The PDK used here is IHP SG13G2 with a modified .lib file: the timing, capacitance and power values were changed, while the .lef, .gds and wire RC files are unchanged. All results below are for the modified .lib, and differ from what the original PDK gives.

--- config.mk ---
export PLATFORM = ihp-sg13g2
export DESIGN_NAME = fir_filter_param
export DESIGN_NICKNAME = d
export VERILOG_FILES = /design/src/rtl/fir_filter_param.sv
export SDC_FILE = /design/constraint.sdc
export NUM_CORES = 1
export LEC_CHECK = 0
export BUFFER_PORTS_ARGS = -buffer_cell sg13g2_buf_2
export CORE_UTILIZATION = 41
export CTS_BUF_LIST = sg13g2_buf_8
export DETAILED_ROUTE_END_ITERATION = 8
export GPL_ROUTABILITY_DRIVEN = 0
export HOLD_SLACK_MARGIN = 0.03
export LIB_FILES = /design/modified/sg13g2_stdcell_typ_1p20V_25C.lib
export PLACE_DENSITY = 0.56
export SLEW_MARGIN = 0
export SYNTH_ARGS = -nofsm -noshare
export SYNTH_HDL_FRONTEND = slang
export SYNTH_SLANG_ARGS = --single-unit
--- constraint.sdc ---
create_clock -name CLK -period 3.1 [get_ports CLK]
set_input_delay 0.155 -clock CLK [delete_from_list [all_inputs] [get_ports CLK]]
set_output_delay 0.155 -clock CLK [all_outputs]
set_load 0.01 [all_outputs]
--- src/rtl/fir_filter_param.sv ---
// fir_filter_param
//   Two-stage pipelined FIR filter with runtime-writable coefficients,
//   rounding right-shift, unsigned saturation and a per-sample bypass.
//
//   Pipeline: a sample accepted in cycle t (in_valid=1) has its products
//   registered at the end of t. Sum/round/saturate is registered at the end
//   of t+1, so out_valid/out/sat are visible during cycle t+2. One sample per
//   cycle, no backpressure.
//
// Ports
//   CLK        in   1                 clock, rising edge
//   RST        in   1                 synchronous active-high reset
//   in_valid   in   1                 a carries a new sample
//   a          in   WIDTH             input sample (unsigned)
//   bypass     in   1                 this sample skips the filter
//   coef_we    in   1                 coefficient write strobe
//   coef_addr  in   max(1,clog2 TAPS) tap index (0 = newest sample)
//   coef_data  in   CW                coefficient value (unsigned)
//   out_valid  out  1                 one-cycle pulse per accepted sample
//   out        out  WIDTH             filtered (or bypassed) sample
//   sat        out  1                 result was clipped to 2^WIDTH-1
module fir_filter_param #(
    parameter int WIDTH = 8,
    parameter int TAPS  = 3,
    parameter int CW    = 8,
    parameter int SHIFT = 2
) (
    input  logic                                    CLK,
    input  logic                                    RST,
    input  logic                                    in_valid,
    input  logic [WIDTH-1:0]                        a,
    input  logic                                    bypass,
    input  logic                                    coef_we,
    input  logic [((TAPS > 1) ? $clog2(TAPS) : 1)-1:0] coef_addr,
    input  logic [CW-1:0]                           coef_data,
    output logic                                    out_valid,
    output logic [WIDTH-1:0]                        out,
    output logic                                    sat
);

    localparam int AW    = (TAPS > 1) ? $clog2(TAPS) : 1;
    localparam int LT    = $clog2(TAPS);
    localparam int PW    = WIDTH + CW;
    localparam int ACC_W = WIDTH + CW + LT;
    // One spare bit so adding the rounding constant can never wrap.
    localparam int RW    = ACC_W + 1;
    localparam int HN    = TAPS - 1;

    localparam logic [RW-1:0] RND   = (SHIFT > 0) ? (RW'(1) << ((SHIFT > 0) ? SHIFT - 1 : 0)) : '0;
    localparam logic [AW:0]   TAPS_L = (AW + 1)'(TAPS);

    // Reset coefficient value: binomial C(n,k), built incrementally so every
    // intermediate division is exact.
    function automatic logic [CW-1:0] binom(input int n, input int k);
        int r;
        r = 1;
        for (int i = 0; i < k; i++) begin
            r = (r * (n - i)) / (i + 1);
        end
        return CW'(r);
    endfunction

    // ---------------------------------------------------------------
    // State
    // ---------------------------------------------------------------
    logic [CW-1:0]    coef_q [TAPS];
    logic [CW-1:0]    coef_d [TAPS];
    logic [WIDTH-1:0] hist_q [HN];
    logic [WIDTH-1:0] hist_d [HN];

    logic [PW-1:0]    prod_q [TAPS];
    logic [PW-1:0]    prod_d [TAPS];
    logic             v1_q;
    logic             byp1_q;
    logic [WIDTH-1:0] raw1_q;

    logic             v2_q;
    logic [WIDTH-1:0] out_q;
    logic [WIDTH-1:0] out_d;
    logic             sat_q;
    logic             sat_d;

    // ---------------------------------------------------------------
    // Stage 0: sample window, products, history and coefficient update
    // ---------------------------------------------------------------
    logic [WIDTH-1:0] win [TAPS];

    always_comb begin
        win[0] = a;
        for (int k = 1; k < TAPS; k++) begin
            win[k] = hist_q[k-1];
        end
    end

    // Products use the coefficients as they stand before this edge, so a
    // write in the same cycle only affects later samples.
    always_comb begin
        for (int k = 0; k < TAPS; k++) begin
            prod_d[k] = PW'(win[k]) * PW'(coef_q[k]);
        end
    end

    always_comb begin
        for (int i = 0; i < HN; i++) begin
            hist_d[i] = hist_q[i];
        end
        if (in_valid) begin
            hist_d[0] = a;
            for (int i = 1; i < HN; i++) begin
                hist_d[i] = hist_q[i-1];
            end
        end
    end

    always_comb begin
        for (int k = 0; k < TAPS; k++) begin
            coef_d[k] = coef_q[k];
        end
        if (coef_we && ({1'b0, coef_addr} < TAPS_L)) begin
            coef_d[coef_addr] = coef_data;
        end
    end

    always_ff @(posedge CLK) begin
        if (RST) begin
            for (int k = 0; k < TAPS; k++) begin
                coef_q[k] <= binom(TAPS - 1, k);
                prod_q[k] <= '0;
            end
            for (int i = 0; i < HN; i++) begin
                hist_q[i] <= '0;
            end
            v1_q   <= 1'b0;
            byp1_q <= 1'b0;
            raw1_q <= '0;
        end else begin
            for (int k = 0; k < TAPS; k++) begin
                coef_q[k] <= coef_d[k];
            end
            for (int i = 0; i < HN; i++) begin
                hist_q[i] <= hist_d[i];
            end
            v1_q <= in_valid;
            if (in_valid) begin
                for (int k = 0; k < TAPS; k++) begin
                    prod_q[k] <= prod_d[k];
                end
                byp1_q <= bypass;
                raw1_q <= a;
            end
        end
    end

    // ---------------------------------------------------------------
    // Stage 1 -> 2: sum, round, shift, saturate (or pass raw sample)
    // ---------------------------------------------------------------
    logic [ACC_W-1:0] acc;
    logic [RW-1:0]    rnd;
    logic [RW-1:0]    shifted;

    always_comb begin
        acc = '0;
        for (int k = 0; k < TAPS; k++) begin
            acc = acc + ACC_W'(prod_q[k]);
        end
        rnd     = {1'b0, acc} + RND;
        shifted = rnd >> SHIFT;

        out_d = shifted[WIDTH-1:0];
        sat_d = 1'b0;
        if (byp1_q) begin
            out_d = raw1_q;
        end else if (|shifted[RW-1:WIDTH]) begin
            out_d = {WIDTH{1'b1}};
            sat_d = 1'b1;
        end
    end

    always_ff @(posedge CLK) begin
        if (RST) begin
            v2_q  <= 1'b0;
            out_q <= '0;
            sat_q <= 1'b0;
        end else begin
            v2_q <= v1_q;
            // Outputs hold between valid pulses.
            if (v1_q) begin
                out_q <= out_d;
                sat_q <= sat_d;
            end
        end
    end

    assign out_valid = v2_q;
    assign out       = out_q;
    assign sat       = sat_q;

endmodule

--- ihp-sg13g2_excerpts/config.mk ---
# From ihp-sg13g2/config.mk (excerpt)
# The design's config.mk overrides what is set with ?=.
export DONT_USE_CELLS += \
sg13g2_lgcp_1 \
sg13g2_sighold \
sg13g2_slgcp_1 \
sg13g2_dfrbp_2
export IO_PLACER_V ?= Metal2
export IO_PLACER_H ?= Metal3
export MIN_ROUTING_LAYER    ?= Metal2
export MAX_ROUTING_LAYER    ?= Metal5
--- ihp-sg13g2_excerpts/tech.lef ---
# From ihp-sg13g2/lef/sg13g2_tech.lef (excerpt)
LAYER Metal1
  TYPE ROUTING ;
  DIRECTION HORIZONTAL ;
  PITCH 0.42 ;
  WIDTH 0.16 ;
END Metal1
LAYER Metal2
  TYPE ROUTING ;
  DIRECTION VERTICAL ;
  PITCH 0.48 ;
  WIDTH 0.20 ;
END Metal2
LAYER Metal3
  TYPE ROUTING ;
  DIRECTION HORIZONTAL ;
  PITCH 0.42 ;
  WIDTH 0.20 ;
END Metal3
LAYER Metal4
  TYPE ROUTING ;
  DIRECTION VERTICAL ;
  PITCH 0.48 ;
  WIDTH 0.20 ;
END Metal4
LAYER Metal5
  TYPE ROUTING ;
  DIRECTION HORIZONTAL ;
  PITCH 0.42 ;
  WIDTH 0.20 ;
END Metal5
# From ihp-sg13g2/lef/sg13g2_stdcell.lef (excerpt)
SITE CoreSite
  CLASS CORE ;
  SIZE 0.48 BY 3.78 ;
END CoreSite
--- ihp-sg13g2_excerpts/setRC.tcl ---
# From ihp-sg13g2/setRC.tcl (excerpt)
# kohm/um and pF/um, for estimates until the routed wires are extracted.
set_layer_rc -layer Metal2 -resistance 2.53519E-03 -capacitance 1.69121E-04
set_layer_rc -layer Metal3 -resistance 1.54329E-03 -capacitance 1.82832E-04
set_layer_rc -layer Metal4 -resistance 6.31424E-04 -capacitance 1.66454E-04
set_layer_rc -layer Metal5 -resistance 6.84051E-04 -capacitance 8.57431E-05
set_wire_rc -signal -resistance 2.07259E-03 -capacitance 1.73072E-04
set_wire_rc -clock -resistance 2.48603E-03 -capacitance 1.44812E-04
--- ihp-sg13g2_excerpts/modified/cells.lib ---
/* Modified .lib (not the original IHP SG13G2 values) */
/* Excerpt of the modified library that the flow read. Cells: for some kinds of gate, the type with
   the most instances after synthesis (run 1). Some cells of the worst setup path after layout (run
   1) are included. Some of that path's arcs have their delay table, with only the index points near
   the path's slews and loads. Of an arc's conditions, only those that set its delay on the path are
   kept. Further tables are examples, with their first few index points only. Other cells,
   attributes and tables are omitted. */
/* /design/modified/sg13g2_stdcell_typ_1p20V_25C.lib (modified) */
library (sg13g2_stdcell_typ_1p20V_25C) {
  delay_model : table_lookup;
  capacitive_load_unit (1,pf);
  leakage_power_unit : "1pW";
  time_unit : "1ns";
  voltage_unit : "1V";
  nom_voltage : 1.2;
  power_lut_template (POWER_7x7ds1) {
    variable_1 : input_transition_time;
    variable_2 : total_output_net_capacitance;
  }
  lu_table_template (TIMING_DELAY_7x7ds1) {
    variable_1 : input_net_transition;
    variable_2 : total_output_net_capacitance;
  }
  power_lut_template (passive_POWER_7x1ds1) {
    variable_1 : input_transition_time;
  }
  cell (sg13g2_a21o_1) {
    area : 12.7008;
    pin (X) {
      direction : "output";
      function : "((A1*A2)+B1)";
      max_capacitance : 0.3;
      timing () {
        related_pin : "A2";
        timing_sense : positive_unate;
        timing_type : combinational;
        when : "!B1";
        cell_fall (TIMING_DELAY_7x7ds1) {
          index_1 ("0.0966, 0.174");
          index_2 ("0.001, 0.0234");
          values ( \
            "0.117306, 0.175278", \
            "0.136662, 0.19586" \
          );
        }
      }
    }
    pin (A1) {
      direction : "input";
      capacitance : 0.00288063;
    }
    pin (A2) {
      direction : "input";
      capacitance : 0.00297578;
    }
    pin (B1) {
      direction : "input";
      capacitance : 0.00278953;
    }
  }
  cell (sg13g2_a21oi_1) {
    area : 9.072;
    cell_leakage_power : 163.702;
    pin (Y) {
      direction : "output";
      function : "!((A1*A2)+B1)";
      max_capacitance : 0.3;
    }
    pin (A1) {
      direction : "input";
      capacitance : 0.00319476;
    }
    pin (A2) {
      direction : "input";
      capacitance : 0.00323246;
    }
    pin (B1) {
      direction : "input";
      capacitance : 0.00305099;
    }
  }
  cell (sg13g2_and2_1) {
    area : 9.072;
    cell_leakage_power : 249.074;
    pin (X) {
      direction : "output";
      function : "(A*B)";
      max_capacitance : 0.3;
      timing () {
        related_pin : "A";
        timing_sense : positive_unate;
        timing_type : combinational;
        cell_fall (TIMING_DELAY_7x7ds1) {
          index_1 ("0.0186, 0.0966");
          index_2 ("0.001, 0.0234");
          values ( \
            "0.046232, 0.0920844", \
            "0.0737488, 0.120744" \
          );
        }
      }
    }
    pin (A) {
      direction : "input";
      capacitance : 0.00325448;
    }
    pin (B) {
      direction : "input";
      capacitance : 0.00324623;
    }
  }
  cell (sg13g2_buf_1) {
    area : 7.2576;
    cell_leakage_power : 144.515;
    pin (X) {
      direction : "output";
      function : "A";
      max_capacitance : 0.3;
      timing () {
        related_pin : "A";
        timing_sense : positive_unate;
        timing_type : combinational;
        cell_rise (TIMING_DELAY_7x7ds1) {
          index_1 ("0.0186, 0.0966, 0.174");
          index_2 ("0.001, 0.0234, 0.039");
          values ( \
            "0.0377727, 0.0876394, 0.120757", \
            "0.0630605, 0.113413, 0.146585", \
            "0.0788789, 0.129792, 0.162901" \
          );
        }
      }
    }
    pin (A) {
      direction : "input";
      capacitance : 0.00217285;
    }
  }
  cell (sg13g2_dfrbpq_1) {
    area : 48.9888;
    cell_leakage_power : 653.46;
    pin (Q) {
      direction : "output";
      function : "IQ";
      max_capacitance : 0.3;
      timing () {
        related_pin : "CLK";
        timing_sense : non_unate;
        timing_type : rising_edge;
        cell_rise (TIMING_DELAY_7x7ds1) {
          index_1 ("0.0186, 0.0966");
          index_2 ("0.001, 0.0234, 0.039");
          values ( \
            "0.143807, 0.203832, 0.243682", \
            "0.178372, 0.238926, 0.278883" \
          );
        }
      }
    }
    pin (CLK) {
      direction : "input";
      capacitance : 0.00321283;
      internal_power () {
        rise_power (passive_POWER_7x1ds1) {
          index_1 ("0.0186, 0.0966");
          values ( \
            "0.0180063, 0.0173766" \
          );
        }
      }
    }
    pin (D) {
      direction : "input";
      capacitance : 0.00164676;
    }
    pin (RESET_B) {
      direction : "input";
      capacitance : 0.00590053;
    }
    ff (IQ,IQN) {
      clear : "RESET_B'";
      clocked_on : "CLK";
      next_state : "D";
    }
  }
  cell (sg13g2_inv_1) {
    area : 5.4432;
    cell_leakage_power : 120.336;
    pin (Y) {
      direction : "output";
      function : "!(A)";
      max_capacitance : 0.3;
      timing () {
        related_pin : "A";
        timing_sense : negative_unate;
        timing_type : combinational;
        cell_rise (TIMING_DELAY_7x7ds1) {
          index_1 ("0.0186, 0.0966, 0.174");
          index_2 ("0.001, 0.0234, 0.039");
          values ( \
            "0.0143953, 0.0594278, 0.0896959", \
            "0.0278834, 0.0891653, 0.120639", \
            "0.0346215, 0.112721, 0.147866" \
          );
        }
      }
    }
    pin (A) {
      direction : "input";
      capacitance : 0.00381371;
    }
  }
  cell (sg13g2_mux2_1) {
    area : 18.144;
    cell_leakage_power : 416.313;
    pin (X) {
      direction : "output";
      function : "(!S*A0)+(S*A1)";
      max_capacitance : 0.3;
      timing () {
        related_pin : "A1";
        timing_sense : positive_unate;
        timing_type : combinational;
        cell_fall (TIMING_DELAY_7x7ds1) {
          index_1 ("0.0186, 0.0966");
          index_2 ("0.001, 0.0234");
          values ( \
            "0.0999033, 0.176921", \
            "0.132535, 0.21057" \
          );
        }
      }
    }
    pin (A0) {
      direction : "input";
      capacitance : 0.00308641;
    }
    pin (A1) {
      direction : "input";
      capacitance : 0.00320192;
    }
    pin (S) {
      direction : "input";
      capacitance : 0.00560584;
    }
  }
  cell (sg13g2_nand2_1) {
    area : 7.2576;
    cell_leakage_power : 103.182;
    pin (Y) {
      direction : "output";
      function : "!(A*B)";
      max_capacitance : 0.3;
      internal_power () {
        related_pin : "B";
        rise_power (POWER_7x7ds1) {
          index_1 ("0.0186, 0.0966");
          index_2 ("0.001, 0.0234, 0.039");
          values ( \
            "0.00189897, 0.0020426, 0.00201857", \
            "0.00175046, 0.00191008, 0.00191514" \
          );
        }
      }
    }
    pin (A) {
      direction : "input";
      capacitance : 0.00259734;
    }
    pin (B) {
      direction : "input";
      capacitance : 0.00268031;
    }
  }
  cell (sg13g2_nand3_1) {
    area : 9.072;
    pin (Y) {
      direction : "output";
      function : "!(A*B*C)";
      max_capacitance : 0.3;
      timing () {
        related_pin : "C";
        timing_sense : negative_unate;
        timing_type : combinational;
        cell_fall (TIMING_DELAY_7x7ds1) {
          index_1 ("0.0966, 0.174, 0.3294");
          index_2 ("0.001, 0.0234");
          values ( \
            "0.0679722, 0.183486", \
            "0.081909, 0.20515", \
            "0.101064, 0.242252" \
          );
        }
      }
    }
    pin (A) {
      direction : "input";
      capacitance : 0.00259179;
    }
    pin (B) {
      direction : "input";
      capacitance : 0.00270854;
    }
    pin (C) {
      direction : "input";
      capacitance : 0.00268125;
    }
  }
  cell (sg13g2_nor2_1) {
    area : 7.2576;
    cell_leakage_power : 121.898;
    pin (Y) {
      direction : "output";
      function : "!(A+B)";
      max_capacitance : 0.3;
    }
    pin (A) {
      direction : "input";
      capacitance : 0.00297987;
    }
    pin (B) {
      direction : "input";
      capacitance : 0.00286068;
    }
  }
  cell (sg13g2_nor3_2) {
    area : 16.3296;
    pin (Y) {
      direction : "output";
      function : "!(A+B+C)";
      max_capacitance : 0.6;
      timing () {
        related_pin : "C";
        timing_sense : negative_unate;
        timing_type : combinational;
        cell_rise (TIMING_DELAY_7x7ds1) {
          index_1 ("0.0186, 0.0966");
          index_2 ("0.001, 0.0468");
          values ( \
            "0.0523166, 0.286484", \
            "0.078566, 0.319608" \
          );
        }
      }
    }
    pin (A) {
      direction : "input";
      capacitance : 0.0056445;
    }
    pin (B) {
      direction : "input";
      capacitance : 0.00563676;
    }
    pin (C) {
      direction : "input";
      capacitance : 0.00546041;
    }
  }
  cell (sg13g2_o21ai_1) {
    area : 9.072;
    cell_leakage_power : 249.481;
    pin (Y) {
      direction : "output";
      function : "!((A1+A2)*B1)";
      max_capacitance : 0.3;
      timing () {
        related_pin : "A1";
        timing_sense : negative_unate;
        timing_type : combinational;
        cell_fall (TIMING_DELAY_7x7ds1) {
          index_1 ("0.0966, 0.174, 0.3294");
          index_2 ("0.001, 0.0234, 0.039");
          values ( \
            "0.0519807, 0.125354, 0.171632", \
            "0.0638191, 0.146472, 0.194578", \
            "0.0791437, 0.18073, 0.234265" \
          );
        }
      }
    }
    pin (A1) {
      direction : "input";
      capacitance : 0.00357384;
    }
    pin (A2) {
      direction : "input";
      capacitance : 0.00354104;
    }
    pin (B1) {
      direction : "input";
      capacitance : 0.00340221;
    }
  }
  cell (sg13g2_or2_1) {
    area : 9.072;
    cell_leakage_power : 205.662;
    pin (X) {
      direction : "output";
      function : "(A+B)";
      max_capacitance : 0.3;
      timing () {
        related_pin : "A";
        timing_sense : positive_unate;
        timing_type : combinational;
        cell_rise (TIMING_DELAY_7x7ds1) {
          index_1 ("0.0186, 0.0966, 0.174");
          index_2 ("0.001, 0.0234");
          values ( \
            "0.0411477, 0.0893089", \
            "0.0682772, 0.11682", \
            "0.0857728, 0.134951" \
          );
        }
      }
    }
    pin (A) {
      direction : "input";
      capacitance : 0.00224656;
    }
    pin (B) {
      direction : "input";
      capacitance : 0.00209038;
    }
  }
  cell (sg13g2_tiehi) {
    area : 7.2576;
    cell_leakage_power : 120.777;
    pin (L_HI) {
      direction : "output";
      function : "1";
    }
  }
  cell (sg13g2_xnor2_1) {
    area : 14.5152;
    cell_leakage_power : 379.796;
    pin (Y) {
      direction : "output";
      function : "!(A^B)";
      max_capacitance : 0.3;
      internal_power () {
        related_pin : "B";
        rise_power (POWER_7x7ds1) {
          index_1 ("0.0186, 0.0966");
          index_2 ("0.001, 0.0234, 0.039");
          values ( \
            "0.0117729, 0.011724, 0.0114569", \
            "0.0112739, 0.0115072, 0.0114505" \
          );
        }
      }
    }
    pin (A) {
      direction : "input";
      capacitance : 0.00758942;
    }
    pin (B) {
      direction : "input";
      capacitance : 0.00686922;
    }
  }
  cell (sg13g2_xor2_1) {
    area : 14.5152;
    pin (X) {
      direction : "output";
      function : "(A^B)";
      max_capacitance : 0.3;
      timing () {
        related_pin : "A";
        timing_sense : positive_unate;
        timing_type : combinational;
        when : "!B";
        cell_rise (TIMING_DELAY_7x7ds1) {
          index_1 ("0.174, 0.3294");
          index_2 ("0.001, 0.0234, 0.039");
          values ( \
            "0.128268, 0.255463, 0.34234", \
            "0.163521, 0.290017, 0.37667" \
          );
        }
      }
    }
    pin (A) {
      direction : "input";
      capacitance : 0.00775611;
    }
    pin (B) {
      direction : "input";
      capacitance : 0.00693307;
    }
  }
}
Results with the modified .lib:
# Cells and area after synthesis (run 1), for the excerpt's cell types
[synth_cell_usage]
columns = ["cell", "n", "area_um2"]
rows = [
  ["nand2_1", 383, 2779.7],
  ["xnor2_1", 216, 3135.3],
  ["o21ai_1", 190, 1723.7],
  ["nor2_1", 184, 1335.4],
  ["buf_1", 160, 1161.2],
  ["a21oi_1", 157, 1424.3],
  ["dfrbpq_1", 100, 4898.9],
  ["xor2_1", 73, 1059.6],
  ["inv_1", 56, 304.8],
  ["and2_1", 54, 489.9],
  ["nand3_1", 52, 471.7],
  ["or2_1", 34, 308.4],
  ["a21o_1", 29, 368.3],
  ["mux2_1", 16, 290.3],
  ["nor3_2", 4, 65.3],
  ["tiehi", 1, 7.3],
  ["types not in the excerpt (20)", 346, 3897.4],
  ["all cells", 2055, 23721.5],
]

# Worst setup path after layout (run 1), arc by arc
# Loads are pin plus wire capacitance. Wire resistance can move a delay away from a plain table lookup.
[layout_path_start]
path_kind = "reg-to-reg"
launch_clock_arrival_ns = 0.1751
[layout_path_arcs]
columns = ["cell", "arc", "edges", "wire_delay_in_ns", "input_transition_ns", "load_cap_pF", "arc_delay_ns"]
rows = [
  ["dfrbpq_1", "CLK->Q", "rise->rise", 0.0000, 0.0282, 0.0192, 0.1968],
  ["buf_1", "A->X", "rise->rise", 0.0001, 0.0786, 0.0218, 0.1039],
  ["buf_1", "A->X", "rise->rise", 0.0002, 0.0734, 0.0342, 0.1283],
  ["a22oi_1", "A2->Y", "rise->fall", 0.0003, 0.1102, 0.0038, 0.0849],
  ["o21ai_1", "A2->Y", "fall->rise", 0.0000, 0.0621, 0.0286, 0.1929],
  ["xor2_1", "A->X", "rise->rise", 0.0005, 0.2168, 0.0116, 0.1983],
  ["nand3_1", "C->Y", "rise->fall", 0.0001, 0.1292, 0.0110, 0.1265],
  ["a21o_1", "A2->X", "fall->fall", 0.0000, 0.0980, 0.0114, 0.1444],
  ["and2_1", "A->X", "fall->fall", 0.0001, 0.0457, 0.0216, 0.0980],
  ["xnor2_1", "B->Y", "fall->rise", 0.0005, 0.0629, 0.0165, 0.1519],
  ["a221oi_1", "A2->Y", "rise->fall", 0.0001, 0.1575, 0.0067, 0.1208],
  ["nor3_2", "C->Y", "fall->rise", 0.0001, 0.0876, 0.0268, 0.2106],
  ["o21ai_1", "A1->Y", "rise->fall", 0.0006, 0.2262, 0.0057, 0.0876],
  ["a221oi_1", "B2->Y", "fall->rise", 0.0000, 0.0530, 0.0096, 0.1749],
  ["a21o_2", "A2->X", "rise->rise", 0.0001, 0.1619, 0.0096, 0.1429],
  ["a22oi_1", "A2->Y", "rise->fall", 0.0002, 0.0350, 0.0152, 0.1029],
  ["o21ai_1", "A2->Y", "fall->rise", 0.0001, 0.1034, 0.0070, 0.0954],
  ["a21oi_2", "A1->Y", "rise->fall", 0.0001, 0.0792, 0.0125, 0.0755],
  ["xnor2_1", "A->Y", "fall->fall", 0.0001, 0.0555, 0.0066, 0.1076],
  ["mux2_1", "A1->X", "fall->fall", 0.0001, 0.0578, 0.0075, 0.1386],
  ["nor2_2", "B->Y", "fall->rise", 0.0001, 0.0482, 0.0028, 0.0504],
]
[layout_capture]
t_arrival_ns = 2.9116
required_ns = 3.1614
setup_slack_ns = 0.2497

Results with the modified .lib:
==> flow_summary_export.csv, run 1 <==
group,metric,value,unit
sta,hold_viol_final,0,
routing,drc_errors,0,
flow_run,max_cap_violations,0,
sta,setup_tns,0,ns
cts,clk_pin_slew,0.03,ns
power_and_ir_drop,pwr_density_cell,190,nW/um^2
finish,antenna_cells,0,
finish,syn2layout_area_growth,3.34,%
cts,cts.sinks,100,
routing,wl_per_cell,22.8,um
sta,slew_violations,0,
die,die_h,276,um
routing,vias,12800,
sta,hold_slack,0.130,ns
yosys,synthFlopType,"dfrbpq_1",
cts,cts-resized-gates,0,
finish,final_nets,2179,
yosys,synth_area,23700,um^2
global_route,grt_max_degree,17,
finish,drive_above_1_share,4.02,%
cts,cts-buffers-inserted,17,
die,start_util,41.5,%
global_route,grt_pass1_vias,12400,
finish,fin_cells,2166,
critical_path,worstSetupEndpointType,"flip-flop",
power_and_ir_drop,leakagePower,4.19,uW
routing,viasPerCell,5.92,
die,tap_cells,0,
place,dpl_cell_area,23800,um^2
power_and_ir_drop,ir_drop,0.00633,V
global_route,metal2_usage,20.8,%
critical_path,crit_required,3.16,ns
critical_path,critical_path.max_fanout,8,
finish,final_area,24500,um^2
place,post-place-cells,2108,
yosys,yosysTopAreaCell,"dfrbpq_1",
critical_path,crit_type,"flip-flop to flip-flop",
global_route,grt_pass1_wl,77200,um
yosys,synth.distinct_cells,36,
sta,rsz0062_at_grt,"yes",
finish,finish.utilization,42.9,%
yosys,synthesis.instances,2055,
routing,ant_nets,0,
finish,mostFrequentLayoutCell,"nand2_1",
yosys,seq_area_frac_synth,20.7,%
cts,cts_root_buffer,"buf_8",
sta,worst_pin_slew,0.649,ns
cts,htree_levels,4,
critical_path,start_kind,"flip-flop",
place,dpl.hpwl,40800,um
sta,finalCritPeriodShare,91.9,%
sta,finalCriticalPeriod,2.85,ns
global_route,grt_util_metal3,13.5,%
yosys,ys_seq_elements,100,
die,die_x,276,um
die,fp-row-count,63,
routing,drtIter0Drc,704,
yosys,synth_warnings,2,
die,core,57200,um^2
routing,wl,49400,um
routing,drtPass1Iterations,5,
place,io_buffers,32,
sta,fmax,351,MHz
sta,fanout_violations,1,
global_route,grt_antenna_before_repair,0,
yosys,yosys.area.top_type_share,20.7,%
sta,setup_viol,0,
die,dieArea,75900,um^2
global_route,gr-usage-metal4,0.220,%
yosys,syn_avg_cell_area,11.5,um^2
finish,most-common-layout-cells,"nand2_1, xnor2_1, o21ai_1, nor2_1, a21oi_1",
outcome,outcome,"finished with violations",
outcome,violations,"max-fanout violations",
global_route,grt_usage,8.43,%
critical_path,cp.arrival,2.91,ns
sta,slew-limit-headroom,74.1,%
hold_path,hold_path.class,"input port to flip-flop",
cts,insertion_delay,0.18,ns
sta,skew,0.00363,ns
die,pin_count,33,
global_route,grt-busiest-layer,"Metal2",
yosys,synthTopCellsByArea,"dfrbpq_1, xnor2_1, nand2_1, o21ai_1, a21oi_1",
cts,cts_tree,"built",
global_route,grt_overflow,0,
cts,clk_path_buf_depth,2,
cell type report:
type,instances,area [um^2]
fillers,3807,32600
multi-input cells,1686,16600
flip-flops and latches,100,4900
repair buffers,195,1500
tie cells,100,726
clock buffers,17,401
inverters,56,305
clock inverters,12,65.3
per-stage QoR:
step | worst slack, ns | total power (uW)
global placement | 0.234 | 3660
finish | 0.250 | 4660
global route | -0.00458 | 4800
floorplan | 0.662 | 3540
detailed placement | 0.150 | 3670
CTS | 0.134 | 4670
where the power goes:
group	internal [uW]	switching, uW
combinational	297	353
clock	620	381
sequential	2960	47.3
total	3870	782
cell families after synthesis:
group,Yosys count,share of synthesized area [%]
AND/OR/NAND/NOR,926,32.2
buffers and inverters,268,9.25
flip-flops,100,20.7
AO/OA/AOI/OAI,455,18.9
other,1,0.0306
multiplexers,16,1.22
XOR/XNOR,289,17.7
flip-flops by register name, summed over array words and instances (netlist names), 7 cells and up:
name,flops
coef_q,24
hist_q,9
out,8
prod_q,48
raw1_q,7
layer usage:
metal	vias up	wire length, um	part of all wire [%]
Metal1	6941	-	-
Metal2	5660	26500	54
Metal3	227	21500	44
Metal4	2	1450	2.9
Metal5	-	3	0.0061
synth_stat cells (3+ instances only):
| cell | n |
|---|---|
| nor4_1 | 9 |
| o21ai_1 | 190 |
| nand2_1 | 383 |
| nand3b_1 | 18 |
| xor2_1 | 73 |
| a21o_1 | 29 |
| a21oi_2 | 7 |
| nor3_2 | 4 |
| a21oi_1 | 157 |
| dfrbpq_1 | 100 |
| a221oi_1 | 23 |
| and4_1 | 3 |
| nand2b_1 | 40 |
| or2_1 | 34 |
| nand2_2 | 9 |
| nor2_2 | 5 |
| or3_1 | 8 |
| buf_1 | 160 |
| mux2_1 | 16 |
| buf_8 | 9 |
| buf_4 | 10 |
| nand3_1 | 52 |
| buf_2 | 31 |
| inv_1 | 56 |
| nand4_1 | 31 |
| xnor2_1 | 216 |
| nor2b_1 | 46 |
| and3_1 | 8 |
| nor2_1 | 184 |
| nor3_1 | 37 |
| and2_1 | 54 |
| a22oi_1 | 47 |
worst max-delay path, cell delays in order (launching register included):
cell      delay [ns]
dfrbpq_1        0.20
buf_1           0.10
buf_1           0.13
a22oi_1         0.08
o21ai_1         0.19
xor2_1          0.20
nand3_1         0.13
a21o_1          0.14
and2_1          0.10
xnor2_1         0.15
a221oi_1        0.12
nor3_2          0.21
o21ai_1         0.09
a221oi_1        0.17
a21o_2          0.14
a22oi_1         0.10
o21ai_1         0.10
a21oi_2         0.08
xnor2_1         0.11
mux2_1          0.14
nor2_2          0.05
worst paths after layout:
path	slack [ns]	start	cells past startpoint	to
max	0.25	coef_q[0][18]	20	prod_q[0][46]
min reg2reg	0.27	sat	2	sat
min	0.13	RST	2	prod_q[0][21]
max reg2reg	0.25	coef_q[0][18]	20	prod_q[0][46]
repair_timing:
item                       4_1_cts  5_1_grt
setup buffers                    0       29
setup endpoints to repair        0        6
hold buffers                     0        0
Power figures use the tool's default switching activity.
==> inputs of run 2 (changes only) <==
--- a/config.mk
+++ b/config.mk
@@ -13,6 +13,7 @@
 export HOLD_SLACK_MARGIN = 0.03
 export LIB_FILES = /design/modified/sg13g2_stdcell_typ_1p20V_25C.lib
 export PLACE_DENSITY = 0.56
+export SETUP_SLACK_MARGIN = 0.5
 export SLEW_MARGIN = 0
 export SYNTH_ARGS = -nofsm -noshare
 export SYNTH_HDL_FRONTEND = slang
Results with the modified .lib:
==> run 2 against run 1 <==
- the flow still finishes with violations (max-fanout violations)
- count of clock-buffer cells in the layout unchanged
- core utilization increased by 3.0 points
- clock skew about the same
- critical path depth increased by 2
- sequential share of layout area decreased by 1.1 points
- maximum frequency increased by 9.9%
- register-to-register slack improved by 0.26 ns
- power increased by 1.6%
- clock power about the same
- largest power group unchanged
==> flow_summary_export.csv, run 2 (synthesis gave the netlist of run 1 again) <==
group,metric,value,unit
hold_path,min_from,"RST",
sta,worst_pin_slew,0.647,ns
cts,cts-buffers-inserted,17,
power_and_ir_drop,pwr_density_cell,181,nW/um^2
place,dpl.hpwl,40800,um
finish,mostFrequentLayoutCell,"nand2_1",
finish,seq_area,4950,um^2
critical_path,critPathLaunch,"coef_q[0][19]",
sta,slew_violations,0,
finish,antenna_cells,0,
finish,largestRegisters,"prod_q x48, coef_q x24, hist_q x9",
sta,hold_viol_final,0,
die,die_h,276,um
cts,cts.sinks,100,
sta,skew,0.00353,ns
global_route,grt_usage,8.55,%
finish,drive_above_1_share,10.5,%
finish,final_nets,2328,
outcome,violations,"max-fanout violations",
routing,drtIter0Drc,767,
global_route,metal2_usage,21.2,%
power_and_ir_drop,ir_drop,0.00451,V
critical_path,start_kind,"flip-flop",
die,fp-row-count,63,
global_route,grt-busiest-layer,"Metal2",
cts,holdBufCountCts,0,
global_route,grt_max_degree,17,
critical_path,critical_path.max_fanout,8,
critical_path,worstSetupEndpointType,"flip-flop",
critical_path,cp.arrival,2.65,ns
hold_path,hold_path.class,"input port to flip-flop",
global_route,grt_pass1_wl,78300,um
flow_run,max_cap_violations,0,
sta,finalCritPeriodShare,83.6,%
sta,finalCriticalPeriod,2.59,ns
sta,setup_viol,0,
outcome,outcome,"finished with violations",
routing,drc_errors,0,
finish,syn2layout_area_growth,10.5,%
critical_path,crit_required,3.16,ns
cts,cts_root_buffer,"buf_8",
routing,drtPass1Iterations,5,
global_route,gr-usage-metal4,0.203,%
finish,largest-register,"prod_q",
routing,wl,51400,um
global_route,grt_pass1_vias,12600,
die,core,57200,um^2
power_and_ir_drop,leakagePower,3.98,uW
cts,clk_path_buf_depth,2,
global_route,grt_antenna_before_repair,0,
finish,n_fill_cell,3741,
critical_path,crit_type,"flip-flop to flip-flop",
sta,fmax,386,MHz
finish,multiInputGateArea,16900,um^2
sta,hold_slack,0.131,ns
routing,vias,13500,
cts,cts_tree,"built",
cts,insertion_delay,0.17,ns
critical_path,r2r_start,"coef_q[0][19]",
die,tap_cells,0,
routing,ant_nets,0,
global_route,grt_overflow,0,
global_route,grt_util_metal3,13.5,%
sta,rsz0062_at_grt,"yes",
sta,fanout_violations,1,
place,io_buffers,32,
die,start_util,41.5,%
die,pin_count,33,
finish,most-common-layout-cells,"nand2_1, buf_1, xnor2_1, o21ai_1, nor2_1",
sta,slew-limit-headroom,74.2,%
die,dieArea,75900,um^2
routing,wl_per_cell,22.2,um
finish,largest_reg_flops,48,
sta,setup_tns,0,ns
routing,viasPerCell,5.84,
die,die_x,276,um
cts,htree_levels,4,
cts,clk_pin_slew,0.03,ns
## run 2: changes by cell type in the layout (fill, tap and decap cells not counted), sizes merged
| cell | before | now |
|---|---|---|
| buf | 212 | 361 |
## run 2: final timing paths
check             endpoint  slack [ns]  cells after the start
min          prod_q[0][21]        0.13                      2
max reg2reg  prod_q[0][46]        0.51                     22
min reg2reg            sat        0.27                      2
max          prod_q[0][46]        0.51                     22
## run 2: power by group
| group | total, uW | switching [uW] | internal, uW |
|---|---|---|---|
| sequential | 3010 | 47.5 | 2960 |
| combinational | 718 | 369 | 349 |
| clock | 1000 | 381 | 620 |
| total | 4730 | 797 | 3930 |
## run 2: stage by stage
| stage | area, um^2 | total power, uW | util (%) | std cells | setup slack (ns) |
|---|---|---|---|---|---|
| 2_1_floorplan | 24400 | 3540 | - | 2154 | 0.662 |
| 3_3_place_gp | 23800 | 3660 | 41.7 | 2108 | 0.234 |
| 3_5_place_dp | 23800 | 3670 | 41.7 | 2108 | 0.150 |
| 4_1_cts | 24900 | 4700 | 43.6 | 2209 | 0.475 |
| 5_1_grt | 26200 | 4880 | 45.9 | 2315 | 0.326 |
| 6_report | 26200 | 4730 | 45.9 | 2315 | 0.507 |
## run 2: worst max-delay path, cell delays in order (launching register included)
cell      delay [ns]
dfrbpq_2        0.20
buf_2           0.10
nand2_1         0.06
xnor2_1         0.11
xnor2_1         0.14
buf_2           0.09
nor3_2          0.16
o21ai_1         0.08
mux2_1          0.16
and3_1          0.10
nor3_2          0.14
nor3_2          0.09
buf_2           0.08
buf_2           0.06
o21ai_1         0.08
nand4_1         0.12
a21o_2          0.16
a22oi_1         0.12
o21ai_1         0.08
a21oi_2         0.09
xnor2_1         0.09
mux2_1          0.14
nor2_2          0.05
## run 2: cell type report
class	count	area share (%)
clock buffers	17	1.53
clock inverters	12	0.249
inverters	56	1.17
multi-input cells	1686	64.5
flip-flops and latches	100	18.9
tie cells	100	2.77
repair buffers	344	10.9
## run 2: routing by layer
layer / wire [um] / up-vias / share of wire, %
Metal2: 27600 / 5967 / 54
Metal5: 16 / - / 0.031
Metal4: 1820 / 6 / 3.5
Metal1: - / 7245 / -
Metal3: 22000 / 303 / 43
## run 2: what timing repair did
action	CTS	global route
hold endpoints to repair	0	0
pin swaps	53	121
resized for setup	23	125
setup buffers	72	106
endpoints found under the setup margin	15	22
==> inputs of run 3 (changes only) <==
==> constraint.sdc (replaced) <==
create_clock -name CLK -period 2.7 [get_ports CLK]
set_input_delay 0.135 -clock CLK [delete_from_list [all_inputs] [get_ports CLK]]
set_output_delay 0.135 -clock CLK [all_outputs]
set_load 0.01 [all_outputs]
Results with the modified .lib:
==> run 3 against run 2 <==
- the run still ends with max-fanout violations unresolved
- register-to-register slack worse by 0.36 ns
- non-clock buffer count up 145
- clock power up 18%
- first-iteration DRC count up 9.9%
- power up 18%
- sequential power up 15%
- largest cell class unchanged
==> flow_summary_export.csv, run 3 (synthesis gave the netlist of run 1 again) <==
group,metric,value,unit
hold_path,min_from,"bypass",
critical_path,cp_slowest_stage_delay,0.20,ns
cts,cts-buffers-inserted,17,
finish,largest_reg_flops,48,
cts,cts_root_buffer,"buf_8",
finish,mostFrequentLayoutCell,"nand2_1",
routing,drtPass1Iterations,5,
cts,htree_levels,4,
cts,holdBufCountCts,0,
finish,fin_cells,2463,
global_route,grt_pass1_vias,13400,
outcome,violations,"max-fanout violations",
global_route,grt_overflow,0,
routing,drtIter0Drc,843,
global_route,grt_max_degree,17,
cts,cts.sinks,100,
finish,antenna_cells,0,
die,start_util,41.5,%
place,preCtsSetupSlack,-0.0218,ns
critical_path,path_buf_inv,29,
routing,viasPerCell,5.77,
die,dieArea,75900,um^2
sta,fmax,391,MHz
cts,clk_pin_slew,0.03,ns
critical_path,r2r_start,"coef_q[0][2]",
global_route,grt_antenna_before_repair,0,
flow_run,max_cap_violations,0,
sta,fanout_violations,1,
routing,vias,14200,
cts,cts_tree,"built",
power_and_ir_drop,power.total,5580,uW
critical_path,start_kind,"flip-flop",
global_route,grt_usage,9.06,%
die,pin_count,33,
critical_path,crit_path_top_delay_cell,"dfrbpq_2",
cts,insertion_delay,0.18,ns
critical_path,r2r_slack,0.14,ns
sta,setup_viol,0,
critical_path,worstSetupEndpointType,"flip-flop",
finish,drive_above_1_share,13.2,%
routing,ant_nets,0,
power_and_ir_drop,pwr_density_cell,203,nW/um^2
critical_path,r2r_cells,37,
finish,largest-register,"prod_q",
finish,most-common-layout-cells,"nand2_1, buf_1, xnor2_1, o21ai_1, nor2_1",
die,fp-row-count,63,
sta,slew-limit-headroom,73.9,%
power_and_ir_drop,ir_drop,0.00659,V
die,tap_cells,0,
sta,finalWorstSetupSlack,0.143,ns
die,die_x,276,um
hold_path,hold_path_end,"byp1_q",
routing,wl,54200,um
outcome,outcome,"finished with violations",
finish,syn2layout_area_growth,16.1,%
die,die_h,276,um
critical_path,cpLargestDelayFamily,"buffers and inverters",
sta,finalCritPeriodShare,94.7,%
cts,clk_path_buf_depth,2,
sta,hold_viol_final,0,
sta,worst_pin_slew,0.654,ns
sta,skew,0.00643,ns
routing,wl_per_cell,22.0,um
critical_path,critPathMostFrequentCell,"buf_1",
finish,n_fill_cell,3652,
sta,slew_violations,0,
place,post-place-cells,2171,
sta,rsz0062_at_grt,"yes",
hold_path,hold_path.class,"input port to flip-flop",
die,core,57200,um^2
sta,finalCriticalPeriod,2.56,ns
critical_path,cp.arrival,2.62,ns
critical_path,crit_type,"flip-flop to flip-flop",
finish,final_nets,2473,
power_and_ir_drop,leakagePower,3.84,uW
place,dpl.hpwl,41500,um
critical_path,crit_required,2.76,ns
routing,drc_errors,0,
global_route,grt_pass1_wl,83200,um
critical_path,critical_path.max_fanout,6,
place,io_buffers,32,
hold_path,worstHoldPathCells,3,
finish,largestRegisters,"prod_q x48, coef_q x24, hist_q x9",
critical_path,r2r-end,"prod_q[0][4]",
==> run 3: repair_timing <==
action,CTS,global route
pin swaps,110,112
setup endpoints to repair,28,32
gates resized for setup,97,121
setup buffers,160,100
==> run 3: per-layer routing <==
layer | part of all wire, % | global-route usage, % | wire (um) | up-vias
Metal5 | 0 | 0 | 0 | -
Metal3 | 41 | 13.5 | 22000 | 346
Metal1 | - | - | - | 7516
Metal4 | 4.6 | 0.621 | 2500 | 0
Metal2 | 55 | 23.1 | 29700 | 6357
==> run 3: final cells by class <==
class | instances | area [um^2] | share of cell area, %
Tie cell | 100 | 726 | 2.63
Clock buffer | 17 | 401 | 1.46
Clock inverter | 15 | 81.6 | 0.296
Timing Repair Buffer | 489 | 4040 | 14.7
Multi-Input combinational cell | 1686 | 17000 | 61.8
Sequential cell | 100 | 4970 | 18.0
Inverter | 56 | 310 | 1.13
==> run 3: worst max-delay path by stage <==
| stage | slack (ns) | endpoint | from | depth (start not counted) |
|---|---|---|---|---|
| 2_1_floorplan | 0.29 | prod_q[0][30] | coef_q[0][15] | 19 |
| 3_3_place_gp | 0.004 | prod_q[0][46] | coef_q[0][16] | 20 |
| 3_5_place_dp | -0.02 | prod_q[0][13] | coef_q[0][2] | 19 |
| 4_1_cts | 0.22 | prod_q[0][45] | coef_q[0][18] | 22 |
| 5_1_grt | -0.1 | prod_q[0][45] | coef_q[0][18] | 24 |
| 6_report | 0.14 | prod_q[0][4] | coef_q[0][2] | 37 |
==> run 3: stage by stage <==
stage                     utilization, %  cell area, um^2  hold slack, ns  TNS [ns]
after floorplan                        -            24500           0.228         0
after CTS                           46.1            26300          0.0832         0
after global routing                48.2            27500          0.0770    -0.328
after detailed placement            42.6            24300           0.265   -0.0402
final                               48.2            27500           0.110         0
after global placement              42.6            24300           0.265         0
==> run 3: report_power, final <==
part	internal, uW	switching [uW]
Combinational	480	461
Sequential	3410	55.6
Clock	718	458
Total	4600	975
==> run 3: worst reg2reg max path: cells and delay by family (launching register included) <==
family	cells	stage delay, ns
and+or+nand+nor	2	0.16
buffers and inverters	29	1.48
DFF	1	0.20
AOI/OAI and AO/OA	1	0.07
xor gates and xnor gates	5	0.53
